File: config.mk
export PLATFORM = ihp-sg13g2
export DESIGN_NAME = writeback
export DESIGN_NICKNAME = d
export VERILOG_FILES = /design/src/rtl/writeback.sv
export SDC_FILE = /design/constraint.sdc
export NUM_CORES = 1
export LEC_CHECK = 0
export BUFFER_PORTS_ARGS = -buffer_cell sg13g2_buf_2
export CAP_MARGIN = 20
export CORE_ASPECT_RATIO = 0.5
export CORE_UTILIZATION = 35
export CTS_BUF_LIST = sg13g2_buf_16
export DETAILED_ROUTE_END_ITERATION = 8
export GPL_TIMING_DRIVEN = 0
export REMOVE_ABC_BUFFERS = 1
export SLEW_MARGIN = 10
export SYNTH_ARGS = -nofsm -noshare
export SYNTH_HDL_FRONTEND = slang
export SYNTH_SLANG_ARGS = --single-unit
File: constraint.sdc
create_clock -name clk -period 2 [get_ports clk]
set_clock_uncertainty 0.15 [all_clocks]
set_input_delay 0.4 -clock clk [delete_from_list [all_inputs] [get_ports clk]]
set_output_delay 0.4 -clock clk [all_outputs]
set_load 0.02 [all_outputs]
File: src/rtl/writeback.sv
// ---------------------------------------------------------------------------
// writeback
//
// Register-writeback stage of the AsyncARM pipeline. One completed result is
// accepted from execute over a two-phase trigger/ready handshake. It is then
// written into the register bank as up to three sequential requests:
//   W1 : {addrIn1, dataIn1}
//   W2 : {addrIn2, dataIn2}
//   WC : {16, {flagsIn, zeros}}   (CPSR flag update)
// Each request is a two-phase handshake of its own: triggerOutRB toggles
// once, and the request is complete when readyInRB catches up with it.
// pcWrite pulses for one cycle whenever a write to r15 completes, so fetch
// can redirect.
//
// Parameters:
//   DW : data width of results and register-bank data
//   AW : register-bank address width (only [4:0] are significant)
//
// Ports:
//   clk          : clock, all state changes on the rising edge
//   reset        : synchronous, active-low reset
//   dataIn1/2    : primary / secondary result values
//   addrIn1/2    : register indices for write 1 / write 2
//   flagsIn      : NZCV for the CPSR update
//   typeIn       : [0] write1 en, [1] write2 en, [2] CPSR en, [3] reserved
//   triggerIn    : upstream request phase
//   readyOut     : high when idle and nothing is pending at the input
//   dataOutRB    : register-bank write data
//   addrOutRB    : register-bank write address (16 = CPSR)
//   triggerOutRB : register-bank request phase
//   readyInRB    : register-bank acknowledge phase
//   pcWrite      : one-cycle pulse after a completed write to r15
// ---------------------------------------------------------------------------
module writeback #(
    parameter int DW = 32,
    parameter int AW = 32
) (
    input  logic          clk,
    input  logic          reset,
    input  logic [DW-1:0] dataIn1,
    input  logic [DW-1:0] dataIn2,
    input  logic [3:0]    addrIn1,
    input  logic [3:0]    addrIn2,
    input  logic [3:0]    flagsIn,
    input  logic [3:0]    typeIn,
    input  logic          triggerIn,
    output logic          readyOut,
    output logic [DW-1:0] dataOutRB,
    output logic [AW-1:0] addrOutRB,
    output logic          triggerOutRB,
    input  logic          readyInRB,
    output logic          pcWrite
);

    typedef enum logic [2:0] {
        IDLE,
        W1,
        W2,
        WC,
        DONE
    } state_t;

    localparam logic [4:0] CPSR_ADDR = 5'd16;
    localparam logic [3:0] PC_INDEX  = 4'd15;

    state_t        state;
    state_t        next_write;

    logic          phase;
    logic          ready_q;
    logic          issued;
    logic          trig_q;
    logic          pc_q;

    logic [DW-1:0] data1_q;
    logic [DW-1:0] data2_q;
    logic [3:0]    addr1_q;
    logic [3:0]    addr2_q;
    logic [3:0]    flags_q;
    logic [2:0]    type_q;

    logic [DW-1:0] dout_q;
    logic [4:0]    aout_q;

    logic [4:0]    issue_addr;
    logic [DW-1:0] issue_data;
    logic          completes_pc;

    // typeIn[3] is reserved and has no effect on the stage
    logic          type_unused;
    assign type_unused = typeIn[3];

    // Picks the first enabled write in the fixed order W1, W2, WC.
    // Callers mask off the writes that are already behind them.
    function automatic state_t pick_write(input logic [2:0] en);
        state_t result;
        if (en[0]) begin
            result = W1;
        end else if (en[1]) begin
            result = W2;
        end else if (en[2]) begin
            result = WC;
        end else begin
            result = DONE;
        end
        return result;
    endfunction

    // Per-write-state view: what to put on the bank port, where to go once
    // the bank acknowledges, and whether this write lands on r15.
    always_comb begin
        issue_addr   = '0;
        issue_data   = '0;
        next_write   = DONE;
        completes_pc = 1'b0;
        case (state)
            W1: begin
                issue_addr   = {1'b0, addr1_q};
                issue_data   = data1_q;
                next_write   = pick_write({type_q[2], type_q[1], 1'b0});
                completes_pc = (addr1_q == PC_INDEX);
            end
            W2: begin
                issue_addr   = {1'b0, addr2_q};
                issue_data   = data2_q;
                next_write   = pick_write({type_q[2], 2'b00});
                completes_pc = (addr2_q == PC_INDEX);
            end
            WC: begin
                issue_addr   = CPSR_ADDR;
                issue_data   = {flags_q, {(DW-4){1'b0}}};
                next_write   = DONE;
            end
            default: begin
            end
        endcase
    end

    // Main sequencer. A write state spends its first cycle issuing the
    // request (address, data and a trigger toggle, all in one edge) and
    // then waits for the bank phase to match. 'issued' separates the two.
    // pcWrite defaults low every cycle so it can only ever be a pulse.
    always_ff @(posedge clk) begin
        if (!reset) begin
            state   <= IDLE;
            phase   <= 1'b0;
            ready_q <= 1'b1;
            issued  <= 1'b0;
            trig_q  <= 1'b0;
            pc_q    <= 1'b0;
            dout_q  <= '0;
            aout_q  <= '0;
            data1_q <= '0;
            data2_q <= '0;
            addr1_q <= '0;
            addr2_q <= '0;
            flags_q <= '0;
            type_q  <= '0;
        end else begin
            pc_q <= 1'b0;
            case (state)
                IDLE: begin
                    if (triggerIn != phase) begin
                        data1_q <= dataIn1;
                        data2_q <= dataIn2;
                        addr1_q <= addrIn1;
                        addr2_q <= addrIn2;
                        flags_q <= flagsIn;
                        type_q  <= typeIn[2:0];
                        phase   <= triggerIn;
                        ready_q <= 1'b0;
                        issued  <= 1'b0;
                        state   <= pick_write(typeIn[2:0]);
                    end
                end
                W1, W2, WC: begin
                    if (!issued) begin
                        aout_q <= issue_addr;
                        dout_q <= issue_data;
                        trig_q <= ~trig_q;
                        issued <= 1'b1;
                    end else if (readyInRB == trig_q) begin
                        issued <= 1'b0;
                        pc_q   <= completes_pc;
                        state  <= next_write;
                    end
                end
                DONE: begin
                    ready_q <= 1'b1;
                    state   <= IDLE;
                end
                default: begin
                    state <= IDLE;
                end
            endcase
        end
    end

    // readyOut also drops as soon as a new phase appears at the input, so
    // upstream never sees "ready" while an item sits unaccepted. This is
    // what makes an empty item read as two cycles of not-ready.
    assign readyOut     = ready_q && (triggerIn == phase);
    assign dataOutRB    = dout_q;
    assign addrOutRB    = {{(AW-5){1'b0}}, aout_q};
    assign triggerOutRB = trig_q;
    assign pcWrite      = pc_q;

endmodule

### Word level (Yosys, flattened, before mapping)

Cells that the tools add are included.

* bits in registers: 124
* input port bits: 84
* output and inout port bits: 67
* logic and storage cells: 57

* equality and inequality tests: 12
* mux-type cells: 18
* bitwise gates (word level): 2
* reductions and logical operators: 11

Operator list (number)
* 32-bit case mux with 3 select lines: 1
* 3-bit 2-to-1 mux: 8
* 5-bit case mux with 3 select lines: 1
* 3-bit case mux with 2 select lines: 2
* 4-bit == test (second input constant): 2
* 2-bit AND reduction: 4
* 3-bit by 2-bit == test with 1-bit output (second input constant): 2
* 2-bit inequality test (second input constant): 3
* 1-bit case mux with 2 select lines: 3
* 4-bit AND reduction: 1
* 2-bit nonzero test: 2
* 3-bit by 1-bit == test with 1-bit output (second input constant): 1
* 3-bit == test (second input constant): 1
* 3-bit logical NOT: 1
* 1-bit 2-to-1 mux: 3
* 3-bit AND reduction: 1
* 3-bit OR reduction: 1
* 1-bit == test: 2
* 1-bit NOT: 2
* 1-bit logical AND: 1
* 1-bit inequality test: 1

### Longest topological paths before layout

Gate-level depths: netlist (run 1).

* depth after elaboration: 6
* gate-level depth with buffers: 8
* mapped depth without buffers: 5

### Worst setup path after synthesis (run 1)

No wires, ideal clock.

* path type: input -> register
* start point: input port triggerIn
* end point: register data2_q[11]
* arrival time: 1.025 ns
* required time: 1.733 ns
* path slack: 0.708 ns
* cell stages on the path: 7
* path through: xor2_1 -> nand2_1 -> buf_4 -> buf_8 -> buf_16 -> mux2_1 -> and2_1

* word-level cells in the longest chain between the ends: 2

RTL lines
* start: declaration: RTL line 46 `input logic triggerIn,`
* 1-bit inequality test: RTL line 163 `if (triggerIn != phase) begin`
* 2-bit AND reduction (no line)
* end signal: assignment: RTL line 165 `data2_q <= dataIn2;`
* end: declaration: RTL line 76 `logic [DW-1:0] data2_q;`

No other way between the ends.
A chain may end at the register's enable or synchronous reset.

### Worst setup path in the final report (run 1)

* start point: register state[0]
* end point: register data1_q[8]

* word-level cells in the longest chain between the ends: 2

RTL lines
* start: declaration: RTL line 66 `state_t state;`
* start signal: assignment: RTL line 173 `state <= pick_write(typeIn[2:0]);`
* start signal: assignment: RTL line 185 `state <= next_write;`
* 3-bit logical NOT: RTL line 161 `case (state)`
* 2-bit AND reduction (no line)
* end signal: assignment: RTL line 164 `data1_q <= dataIn1;`
* end: declaration: RTL line 75 `logic [DW-1:0] data1_q;`

No other way between the ends.

==> run summary, run 1 <==
Max Fclk: 543 MHz
Tapcell Cnt: 0
Crit path top cell by count: buf_1
status: complete, but fails checks
Metal3 GRT Util: 8.52%
root buffer cell: buf_16
vias after detailed routing: 4,565
drc violations: 0
die area: 46,700 um^2
placement row count: 33
later-pin clock latency in the skew report: 0.28 ns
Synth Warn #: 1
RSZ-0062 raised after global routing: false
max-cap violation count: 0
largest net degree at the start of global routing: 17
Metal2 Track Usage GR: 19.2%
WS Path Type: reg -> reg
Critical Path RT: 2.01 ns
Initial Util: 35.6%
Max clock buf depth: 3
top cells by area, synth: dfrbpq_1, mux2_1, and2_1, a22oi_1, buf_16
Layout area overhead: 33.8%
ordered list of cells on the worst path: buf_1 > nor3_2 > nand2_1 > buf_1 > buf_1 > buf_1 > mux2_1 > and2_1
Final setup violation count: 0
Die Y: 162 um
first-pass GRT wire length: 35.4 mm
post-synthesis cell type count: 30
CTS tree: done
Least-Margin Pin Slew: 0.252 ns
# Post-CTS Setup Buffers: 0
pins over their fanout limit: 1
Tmin final: 1.84 ns
port bufs: 122
htree depth: 5
Yosys top cell by area: dfrbpq_1
DR iter-0 viols: 201
CP Launch Point: state[0]$_SDFFE_PN0P_
total CTS buffers: 49
Final Hold Vio Count: 0
antenna diode count: 0
Hold WS: 0.162 ns
final WL: 23.4 mm
Metal4 usage: 0.141%
Slew Viols, Final: 0
post-synthesis area per instance: 20.5 um^2
hold wc startpoint: dataOutRB[31]$_SDFFE_PN0P_
die width: 289 um
Crit path arrival time: 1.85 ns
hold buffers post-CTS: 0
Pwr Density: 760 nW/um^2
fin util: 47.7%
Detail Route Antenna Nets: 0
Synth top area share: 53.5%
Synth Flop Type: dfrbpq_1
gr ovfl total: 0
family with the most delay on the worst path: buffers and inverters
vias in the first global route: 4,837
gr usage total: 6.62%
clock-pin slew on the worst setup and hold paths: 0.02 ns
Top Ports: 151
Max VDD drop: 0.0197 V
GPL Wtd Cong: 0.493
global route hottest layer: Metal2
Slowest cell on crit path: buf_1
CTS Sinks: 123
Syn Inst Count: 551
Max stage delay on crit path: 0.27 ns
post-synthesis sequential area ratio: 53.5%
Vias/cell: 5.25
mean routed wirelength per cell: 27.0 um
FF-to-FF Start: state[0]$_SDFFE_PN0P_
initial antenna violation count: 0
NumNets Final: 950
Buf+Inv Stages, Crit Path: 4
CP endpoint kind: register
Worst Hold Class: reg -> reg
core footprint: 31,600 um^2
length of the first detailed-routing pass in iterations: 4
worst-path fanout max: 8
layout cell share with drive strength beyond 1: 24.3%
#FFs+latches synth: 123
failing checks: fanout limit
# fillers: 1,796
mapped cell area: 11,300 um^2
LEAKAGE: 1150 nW
Worst slew margin: 90.0%
cts repair resizes: 0
Power Total: 0.0115 W
startpoint types: register
DP HPWL: 17.7 mm
fin crit share: 92.1%
-- report_power, final --
part	switching, W	internal (W)
registers	0.000204	0.00408
clock network	0.00115	0.00355
logic	0.00127	0.00122
total	0.00262	0.00884
-- routing by layer --
layer / wire length (um) / vias up / share of wire, %
Metal1: - / 2438 / -
Metal2: 14700 / 2044 / 63
Metal3: 8130 / 83 / 35
Metal4: 647 / 0 / 2.8
Metal5: 0 / - / 0
-- area by class of cell --
class	count	area [um^2]	area share (%)
Clock buffer	49	2220	14.7
Multi-Input combinational cell	355	4130	27.4
Clock inverter	5	27.2	0.181
Timing Repair Buffer	184	1560	10.4
Tie cell	150	1090	7.22
Inverter	3	16.3	0.108
Sequential cell	123	6030	40.0
-- path summary, 6_finish.rpt --
| check | end | slack [ns] | cells past startpoint |
|---|---|---|---|
| max | data1_q[8]$_SDFFE_PN0P_ | 0.16 | 8 |
| min | dataOutRB[31]$_SDFFE_PN0P_ | 0.16 | 2 |
| min reg2reg | dataOutRB[31]$_SDFFE_PN0P_ | 0.16 | 2 |
| max reg2reg | data1_q[8]$_SDFFE_PN0P_ | 0.16 | 8 |
-- registers in the layout (all words and copies together), names as in the netlist --
| register | count |
|---|---|
| data1_q | 32 |
| data2_q | 32 |
| dataOutRB | 32 |
| aout_q | 5 |
| addr1_q | 4 |
| addr2_q | 4 |
| flags_q | 4 |
| state | 3 |
| type_q | 2 |
| issued | 1 |
| pcWrite | 1 |
| phase | 1 |
| ready_q | 1 |
| triggerOutRB | 1 |
-- cell usage in the layout, fill, tap and decap left out, drive strengths merged, types with 2 or more instances in the layout --
master    n
tiehi   123
buf     233
a21oi     9
dfrbpq  123
tielo    27
a22oi    40
nand3     2
inv       8
mux2     82
o21ai    37
nand2b    3
and2    115
and4      2
nor2b     9
nand2    40
nor3      2
xnor2     3
nor2      7
-- synth_stat cells, types with 3 or more instances --
| library cell | instances |
|---|---|
| a21oi_1 | 9 |
| a22oi_1 | 40 |
| and2_1 | 115 |
| buf_1 | 37 |
| buf_16 | 8 |
| buf_4 | 10 |
| buf_8 | 13 |
| dfrbpq_1 | 123 |
| inv_1 | 3 |
| mux2_1 | 82 |
| nand2_1 | 8 |
| nand2_2 | 32 |
| nor2_1 | 6 |
| nor2b_1 | 8 |
| o21ai_1 | 37 |
| xnor2_1 | 3 |
-- through the flow --
step,cell area (um^2),worst slack (ns),cells,setup TNS [ns]
6_report,15100,0.159,869,0
5_1_grt,15100,0.0308,869,0
4_1_cts,15100,0.0796,869,0
3_5_place_dp,12800,0.0836,815,0
3_3_place_gp,12400,-1.79,753,-161.25
2_1_floorplan,11300,-0.876,631,-68.21
-- worst reg2reg max path, stage delays in order, from the launching register on --
cell and delay (ns):
dfrbpq_1 0.23, buf_1 0.25, nor3_2 0.10, nand2_1 0.05, buf_1 0.17, buf_1 0.20
buf_1 0.27, mux2_1 0.22, and2_1 0.08
-- cells by family (layout without fill, tap and decap cells) --
kind of cell              Yosys count  count (layout)  share of synthesized area, %
DFF                               123             123                          53.5
muxes                              82              82                          13.2
and+or+nand+nor                   182             182                          15.2
AOI/OAI and AO/OA                  87              87                          7.67
xor gates and xnor gates            4               4                         0.515
other                               2             150                         0.129
buffers and inverters              71             241                          9.76
Power figures use the tool's default switching activity.
==> run 2, diff against run 1 <==
--- a/config.mk
+++ b/config.mk
@@ -17,3 +17,4 @@
 export SYNTH_ARGS = -nofsm -noshare
 export SYNTH_HDL_FRONTEND = slang
 export SYNTH_SLANG_ARGS = --single-unit
+export TNS_END_PERCENT = 30
==> constraint.sdc (replaced) <==
create_clock -name clk -period 1.63 [get_ports clk]
set_clock_uncertainty 0.15 [all_clocks]
set_input_delay 0.326 -clock clk [delete_from_list [all_inputs] [get_ports clk]]
set_output_delay 0.326 -clock clk [all_outputs]
set_load 0.02 [all_outputs]
==> run 2 against run 1 <==
Net effect: the flow still finishes with violations (fanout limit); combinational power rose by 27%; flip-flop and latch count stayed put; utilization up 0.22 points; clock power rose by 23%.
==> run summary, run 2 (synthesis gave the netlist of run 1 again) <==
status: complete, but fails checks
failing checks: fanout limit
worst-path fanout max: 8 (unchanged)
NumNets Final: 951 (+0.11%)
total CTS buffers: 49 (unchanged)
R2R Setup Slk: 0.07 ns (-0.09 ns)
gr usage total: 6.64% (+0.012 points)
core footprint: 31,600 um^2 (unchanged)
WS Path Type: reg -> reg
Max VDD drop: 0.0206 V (+4.7%)
Final WS setup: 0.0659 ns (-0.0927 ns)
Worst slew margin: 90.6% (+0.61 points)
first-pass GRT wire length: 35.4 mm (+0.10%)
ordered list of cells on the worst path: buf_2 > nor3_2 > nand2_1 > buf_2 > buf_2 > buf_2 > mux2_1 > and2_1
Placed Cells: 815 (unchanged)
Max clock buf depth: 3 (unchanged)
Tapcell Cnt: 0 (unchanged)
largest net degree at the start of global routing: 17 (unchanged)
clock power share: 40.7% (-0.3 points)
NetSw: 0.00322 W (+23%)
mean routed wirelength per cell: 27.0 um (+0.19%)
final WL: 23.5 mm (+0.31%)
Tmin final: 1.56 ns (-0.277 ns)
Layout area overhead: 34.4%
pre-CTS WS: -0.286 ns (-0.370 ns)
initial antenna violation count: 0 (unchanged)
commonest cells after routing, fill and taps aside: buf_2, dfrbpq_1, tiehi, and2_1, mux2_1
antenna diode count: 0 (unchanged)
pins over their fanout limit: 1 (unchanged)
internal power: 0.0109 W (+24%)
Max Fclk: 639 MHz (+18%)
Max stage delay on crit path: 0.21 ns (-0.06 ns)
Final Hold Vio Count: 0 (unchanged)
setup_tns: 0 ns (unchanged)
CP endpoint kind: register
combinational power share: 22.3% (+0.6 points)
DR iter-0 viols: 205 (+2.0%)
Vias/cell: 5.27 (+0.39%)
gr ovfl total: 0 (unchanged)
later-pin clock latency in the skew report: 0.28 ns (about the same)
Pwr Density: 936 nW/um^2 (+23%)
most common cell after layout, fill and taps aside: buf_2
Worst Hold Class: in -> reg
root buffer cell: buf_16
die area: 46,700 um^2 (unchanged)
Seq pwr share: 37.1% (-0.3 points)
length of the first detailed-routing pass in iterations: 4 (unchanged)
RSZ-0062 raised after global routing: true
GPL Wtd Cong: 0.493 (unchanged)
placement row count: 33 (unchanged)
switching part of the total: 22.7% (-0.087 points)
Crit path arrival time: 1.58 ns (-0.27 ns)
port bufs: 122 (unchanged)
die width: 289 um (unchanged)
Initial Util: 35.6% (unchanged)
vias after detailed routing: 4,588 (+0.50%)
Top Ports: 151 (unchanged)
hold buffers post-CTS: 0 (unchanged)
Slew Viols, Final: 0 (unchanged)
max-cap violation count: 0 (unchanged)
fin cells: 870 (+0.12%)
Slowest cell on crit path: dfrbpq_1
Critical Path RT: 1.64 ns (-0.37 ns)
Final setup violation count: 0 (unchanged)
clock-pin slew on the worst setup and hold paths: 0.02 ns (about the same)
DP HPWL: 17.7 mm (unchanged)
CTS Sinks: 123 (unchanged)
vias in the first global route: 4,844 (+0.14%)
Least-Margin Pin Slew: 0.236 ns (-0.0154 ns)
Crit path top cell by count: buf_2
Detail Route Antenna Nets: 0 (unchanged)
fin crit share: 96.0% (+3.9 points)
drc violations: 0 (unchanged)
layout cell share with drive strength beyond 1: 25.7% (+1.5 points)
LEAKAGE: 1150 nW (-0.24%)
Hold WS: 0.158 ns (-0.00348 ns)
Die Y: 162 um (unchanged)
htree depth: 5 (unchanged)
startpoint types: register
CTS tree: done
==> run 2: cell count changes in the layout (fill, tap and decap cells not counted) <==
| cell | previous run | this run |
|---|---|---|
| buf_4 | 0 | 7 |
| buf_2 | 126 | 132 |
| buf_1 | 58 | 46 |
==> run 2: layer usage <==
metal | part of all wire, % | wire length [um] | track usage, % | vias up
Metal3 | 35 | 8210 | 8.57 | 71
Metal4 | 1.7 | 407 | 0.113 | 0
Metal1 | - | - | - | 2440
Metal5 | 0 | 0 | 0 | -
Metal2 | 63 | 14900 | 19.2 | 2077
==> run 2: repair_timing <==
| item | in CTS | in global routing |
|---|---|---|
| setup buffers | 0 | 1 |
| gates resized for setup | 17 | 7 |
| setup endpoints to repair | 75 | 60 |
| pin swaps | 0 | 1 |
==> run 2: area by class of cell <==
cell class | count | area (um^2)
clock buffers | 49 | 2220
clock inverters | 5 | 27.2
fillers | 1794 | 16500
inverters | 3 | 16.3
multi-input cells | 355 | 4130
flip-flops and latches | 123 | 6030
tie cells | 150 | 1090
repair buffers | 185 | 1630
==> run 2: stage by stage <==
step	instance area (um^2)	total power, W	util, %
2_1_floorplan	11300	0.00689	-
3_3_place_gp	12400	0.00694	39.1
3_5_place_dp	12800	0.00830	40.5
4_1_cts	15100	0.0142	47.8
5_1_grt	15100	0.0147	47.9
6_report	15100	0.0142	47.9
==> run 2: worst paths after layout <==
path	from	endpoint	depth (start not counted)
max	state[1]$_SDFFE_PN0P_	data2_q[23]$_SDFFE_PN0P_	8
min	typeIn[0]	state[2]$_SDFFE_PN0P_	3
max reg2reg	state[1]$_SDFFE_PN0P_	data2_q[23]$_SDFFE_PN0P_	8
min reg2reg	dataOutRB[31]$_SDFFE_PN0P_	dataOutRB[31]$_SDFFE_PN0P_	2
==> run 2: power groups by stage <==
| stage | Sequential [W] | Combinational (W) | Clock, W |
|---|---|---|---|
| 6_report | 0.00525 | 0.00316 | 0.00576 |
| 4_1_cts | 0.00526 | 0.00311 | 0.00580 |
| 3_5_place_dp | 0.00528 | 0.00302 | 0 |
| 2_1_floorplan | 0.00497 | 0.00192 | 0 |
| 3_3_place_gp | 0.00481 | 0.00213 | 0 |
| 5_1_grt | 0.00530 | 0.00344 | 0.00596 |
==> run 2: worst max-delay path: cells and delay by family, from the launching register on <==
family        cells  cell delay, ns
buf+inv           4            0.59
simple gates      3            0.33
flops             1            0.21
mux               1            0.17
==> run 3, diff against run 2 <==
--- a/config.mk
+++ b/config.mk
@@ -12,6 +12,7 @@
 export CTS_BUF_LIST = sg13g2_buf_16
 export DETAILED_ROUTE_END_ITERATION = 8
 export GPL_TIMING_DRIVEN = 0
+export MAX_ROUTING_LAYER = Metal4
 export REMOVE_ABC_BUFFERS = 1
 export SLEW_MARGIN = 10
 export SYNTH_ARGS = -nofsm -noshare
==> run 3 against run 2 <==
Net effect: the run still ends with fanout limit unresolved; first-iteration DRC count increased by 5.4%; via count decreased by 0.92%; flip-flop and latch count unchanged; critical path type unchanged; critical endpoint unchanged; largest cell class unchanged; largest power group unchanged.
==> run summary, run 3 (synthesis gave the netlist of run 1 again) <==
status: complete, but fails checks
failing checks: fanout limit
Least-Margin Pin Slew: 0.231 ns (-0.00495 ns)
Final WS setup: 0.0573 ns (-0.00858 ns)
antenna diode count: 0 (unchanged)
largest net degree at the start of global routing: 17 (unchanged)
NetSw: 0.00322 W (-0.17%)
Final Hold Vio Count: 0 (unchanged)
layout cell share with drive strength beyond 1: 25.7% (unchanged)
clock-pin slew on the worst setup and hold paths: 0.02 ns (about the same)
gr usage total: 9.23% (+2.6 points)
setup_tns: 0 ns (unchanged)
Worst Hold Class: in -> reg
pins over their fanout limit: 1 (unchanged)
pre-CTS WS: -0.286 ns (unchanged)
internal power: 0.0109 W (about the same)
worst reg2reg path depth: 8 (unchanged)
port bufs: 122 (unchanged)
Endpoint, Worst Hold: state[2]$_SDFFE_PN0P_
Top Ports: 151 (unchanged)
GPL Wtd Cong: 0.610 (+24%)
Slew Viols, Final: 0 (unchanged)
# fillers: 1,794 (unchanged)
CP endpoint kind: register
CTS Sinks: 123 (unchanged)
R2R Setup Slk: 0.06 ns (about the same)
LEAKAGE: 1150 nW (unchanged)
combinational power share: 22.2% (about the same)
Layout area overhead: 34.4% (unchanged)
first-pass GRT wire length: 35.5 mm (+0.39%)
WS Path Type: reg -> reg
Max clock buf depth: 3 (unchanged)
commonest cells after routing, fill and taps aside: buf_2, dfrbpq_1, tiehi, and2_1, mux2_1
vias after detailed routing: 4,546 (-0.92%)
Pwr Density: 935 nW/um^2 (about the same)
Buf+Inv Stages, Crit Path: 4 (unchanged)
family with the most delay on the worst path: buffers and inverters
Tmin final: 1.57 ns (+0.00858 ns)
max-cap violation count: 0 (unchanged)
Slowest cell on crit path: dfrbpq_1
Vias/cell: 5.23 (-0.92%)
Initial Util: 35.6% (unchanged)
Critical Path RT: 1.64 ns (about the same)
Die Y: 162 um (unchanged)
die area: 46,700 um^2 (unchanged)
Crit path top cell by count: buf_2
switching part of the total: 22.7% (-0.029 points)
initial antenna violation count: 0 (unchanged)
length of the first detailed-routing pass in iterations: 4 (unchanged)
drc violations: 0 (unchanged)
vias in the first global route: 4,878 (+0.70%)
htree depth: 5 (unchanged)
Worst slew margin: 90.8% (+0.20 points)
Max Fclk: 636 MHz (-0.55%)
later-pin clock latency in the skew report: 0.28 ns (about the same)
die width: 289 um (unchanged)
hold wc startpoint: typeIn[0]
placement row count: 33 (unchanged)
root buffer cell: buf_16
total CTS buffers: 49 (unchanged)
core footprint: 31,600 um^2 (unchanged)
startpoint types: register
fin crit share: 96.5% (+0.53 points)
RSZ-0062 raised after global routing: true
Max stage delay on crit path: 0.22 ns (about the same)
NumNets Final: 951 (unchanged)
clock power share: 40.7% (about the same)
gr ovfl total: 0 (unchanged)
r2r endpoint: data2_q[23]$_SDFFE_PN0P_
FF-to-FF Start: state[1]$_SDFFE_PN0P_
DR iter-0 viols: 216 (+5.4%)
worst hold path depth: 3 (unchanged)
Tapcell Cnt: 0 (unchanged)
Final setup violation count: 0 (unchanged)
Seq pwr share: 37.1% (about the same)
most common cell after layout, fill and taps aside: buf_2
mean routed wirelength per cell: 26.9 um (-0.40%)
CTS tree: done
DP HPWL: 17.7 mm (unchanged)
ordered list of cells on the worst path: buf_2 > nor3_2 > nand2_1 > buf_2 > buf_2 > buf_2 > mux2_1 > and2_1
Detail Route Antenna Nets: 0 (unchanged)
Crit path arrival time: 1.58 ns (about the same)
final WL: 23.4 mm (-0.40%)
worst-path fanout max: 8 (unchanged)
Max VDD drop: 0.0206 V (about the same)
==> run 3: power groups by stage <==
stage	Combinational, W	Sequential [W]	Clock (W)
floorplan	0.00192	0.00497	0
global placement	0.00213	0.00481	0
detailed placement	0.00302	0.00528	0
CTS	0.00311	0.00526	0.00580
global route	0.00344	0.00530	0.00596
finish	0.00315	0.00525	0.00576
==> run 3: worst min-delay path, cell delays in order <==
cell and delay, ns:
buf_2 0.07, or4_1 0.09, a21oi_1 0.06
==> run 3: repair_timing <==
action,CTS,global route
pin swaps,0,1
resized for setup,17,7
endpoints found under the setup margin,75,59
setup buffers,0,1
hold buffers,0,0
==> run 3: worst max-delay path by stage <==
stage / start / endpoint / slack, ns / cells after the start
after floorplan: triggerIn / addr1_q[0]$_SDFFE_PN0P_ / -1.17 / 4
after global placement: triggerIn / data1_q[10]$_SDFFE_PN0P_ / -2.09 / 5
after detailed placement: state[0]$_SDFFE_PN0P_ / data2_q[26]$_SDFFE_PN0P_ / -0.29 / 8
after CTS: state[0]$_SDFFE_PN0P_ / dataOutRB[23]$_SDFFE_PN0P_ / 0.01 / 9
after global routing: state[1]$_SDFFE_PN0P_ / data2_q[23]$_SDFFE_PN0P_ / -0.006 / 8
final: state[1]$_SDFFE_PN0P_ / data2_q[23]$_SDFFE_PN0P_ / 0.06 / 8
==> run 3: metal layers <==
layer / track usage [%] / routed length (um) / vias up
Metal4: 0.113 / 642 / 0
Metal1: - / - / 2438
Metal2: 19.2 / 14600 / 2022
Metal3: 8.57 / 8130 / 86
Metal5: - / 0 / -
==> run 3: per-stage QoR <==
stage	power, W	std cells	instance area, um^2	hold WS [ns]	utilization (%)
floorplan	0.00689	631	11300	0.138	-
global placement	0.00694	753	12400	0.142	39.1
detailed placement	0.00830	815	12800	0.149	40.5
CTS	0.0142	869	15100	0.132	47.8
global route	0.0147	870	15100	0.131	47.9
finish	0.0142	870	15100	0.154	47.9
==> run 3: cell type report <==
type	count	area, um^2	area share (%)
Clock buffer	49	2220	14.7
Clock inverter	5	27.2	0.180
Inverter	3	16.3	0.108
Multi-Input combinational cell	355	4130	27.3
Sequential cell	123	6030	39.8
Tie cell	150	1090	7.19
Timing Repair Buffer	185	1630	10.8
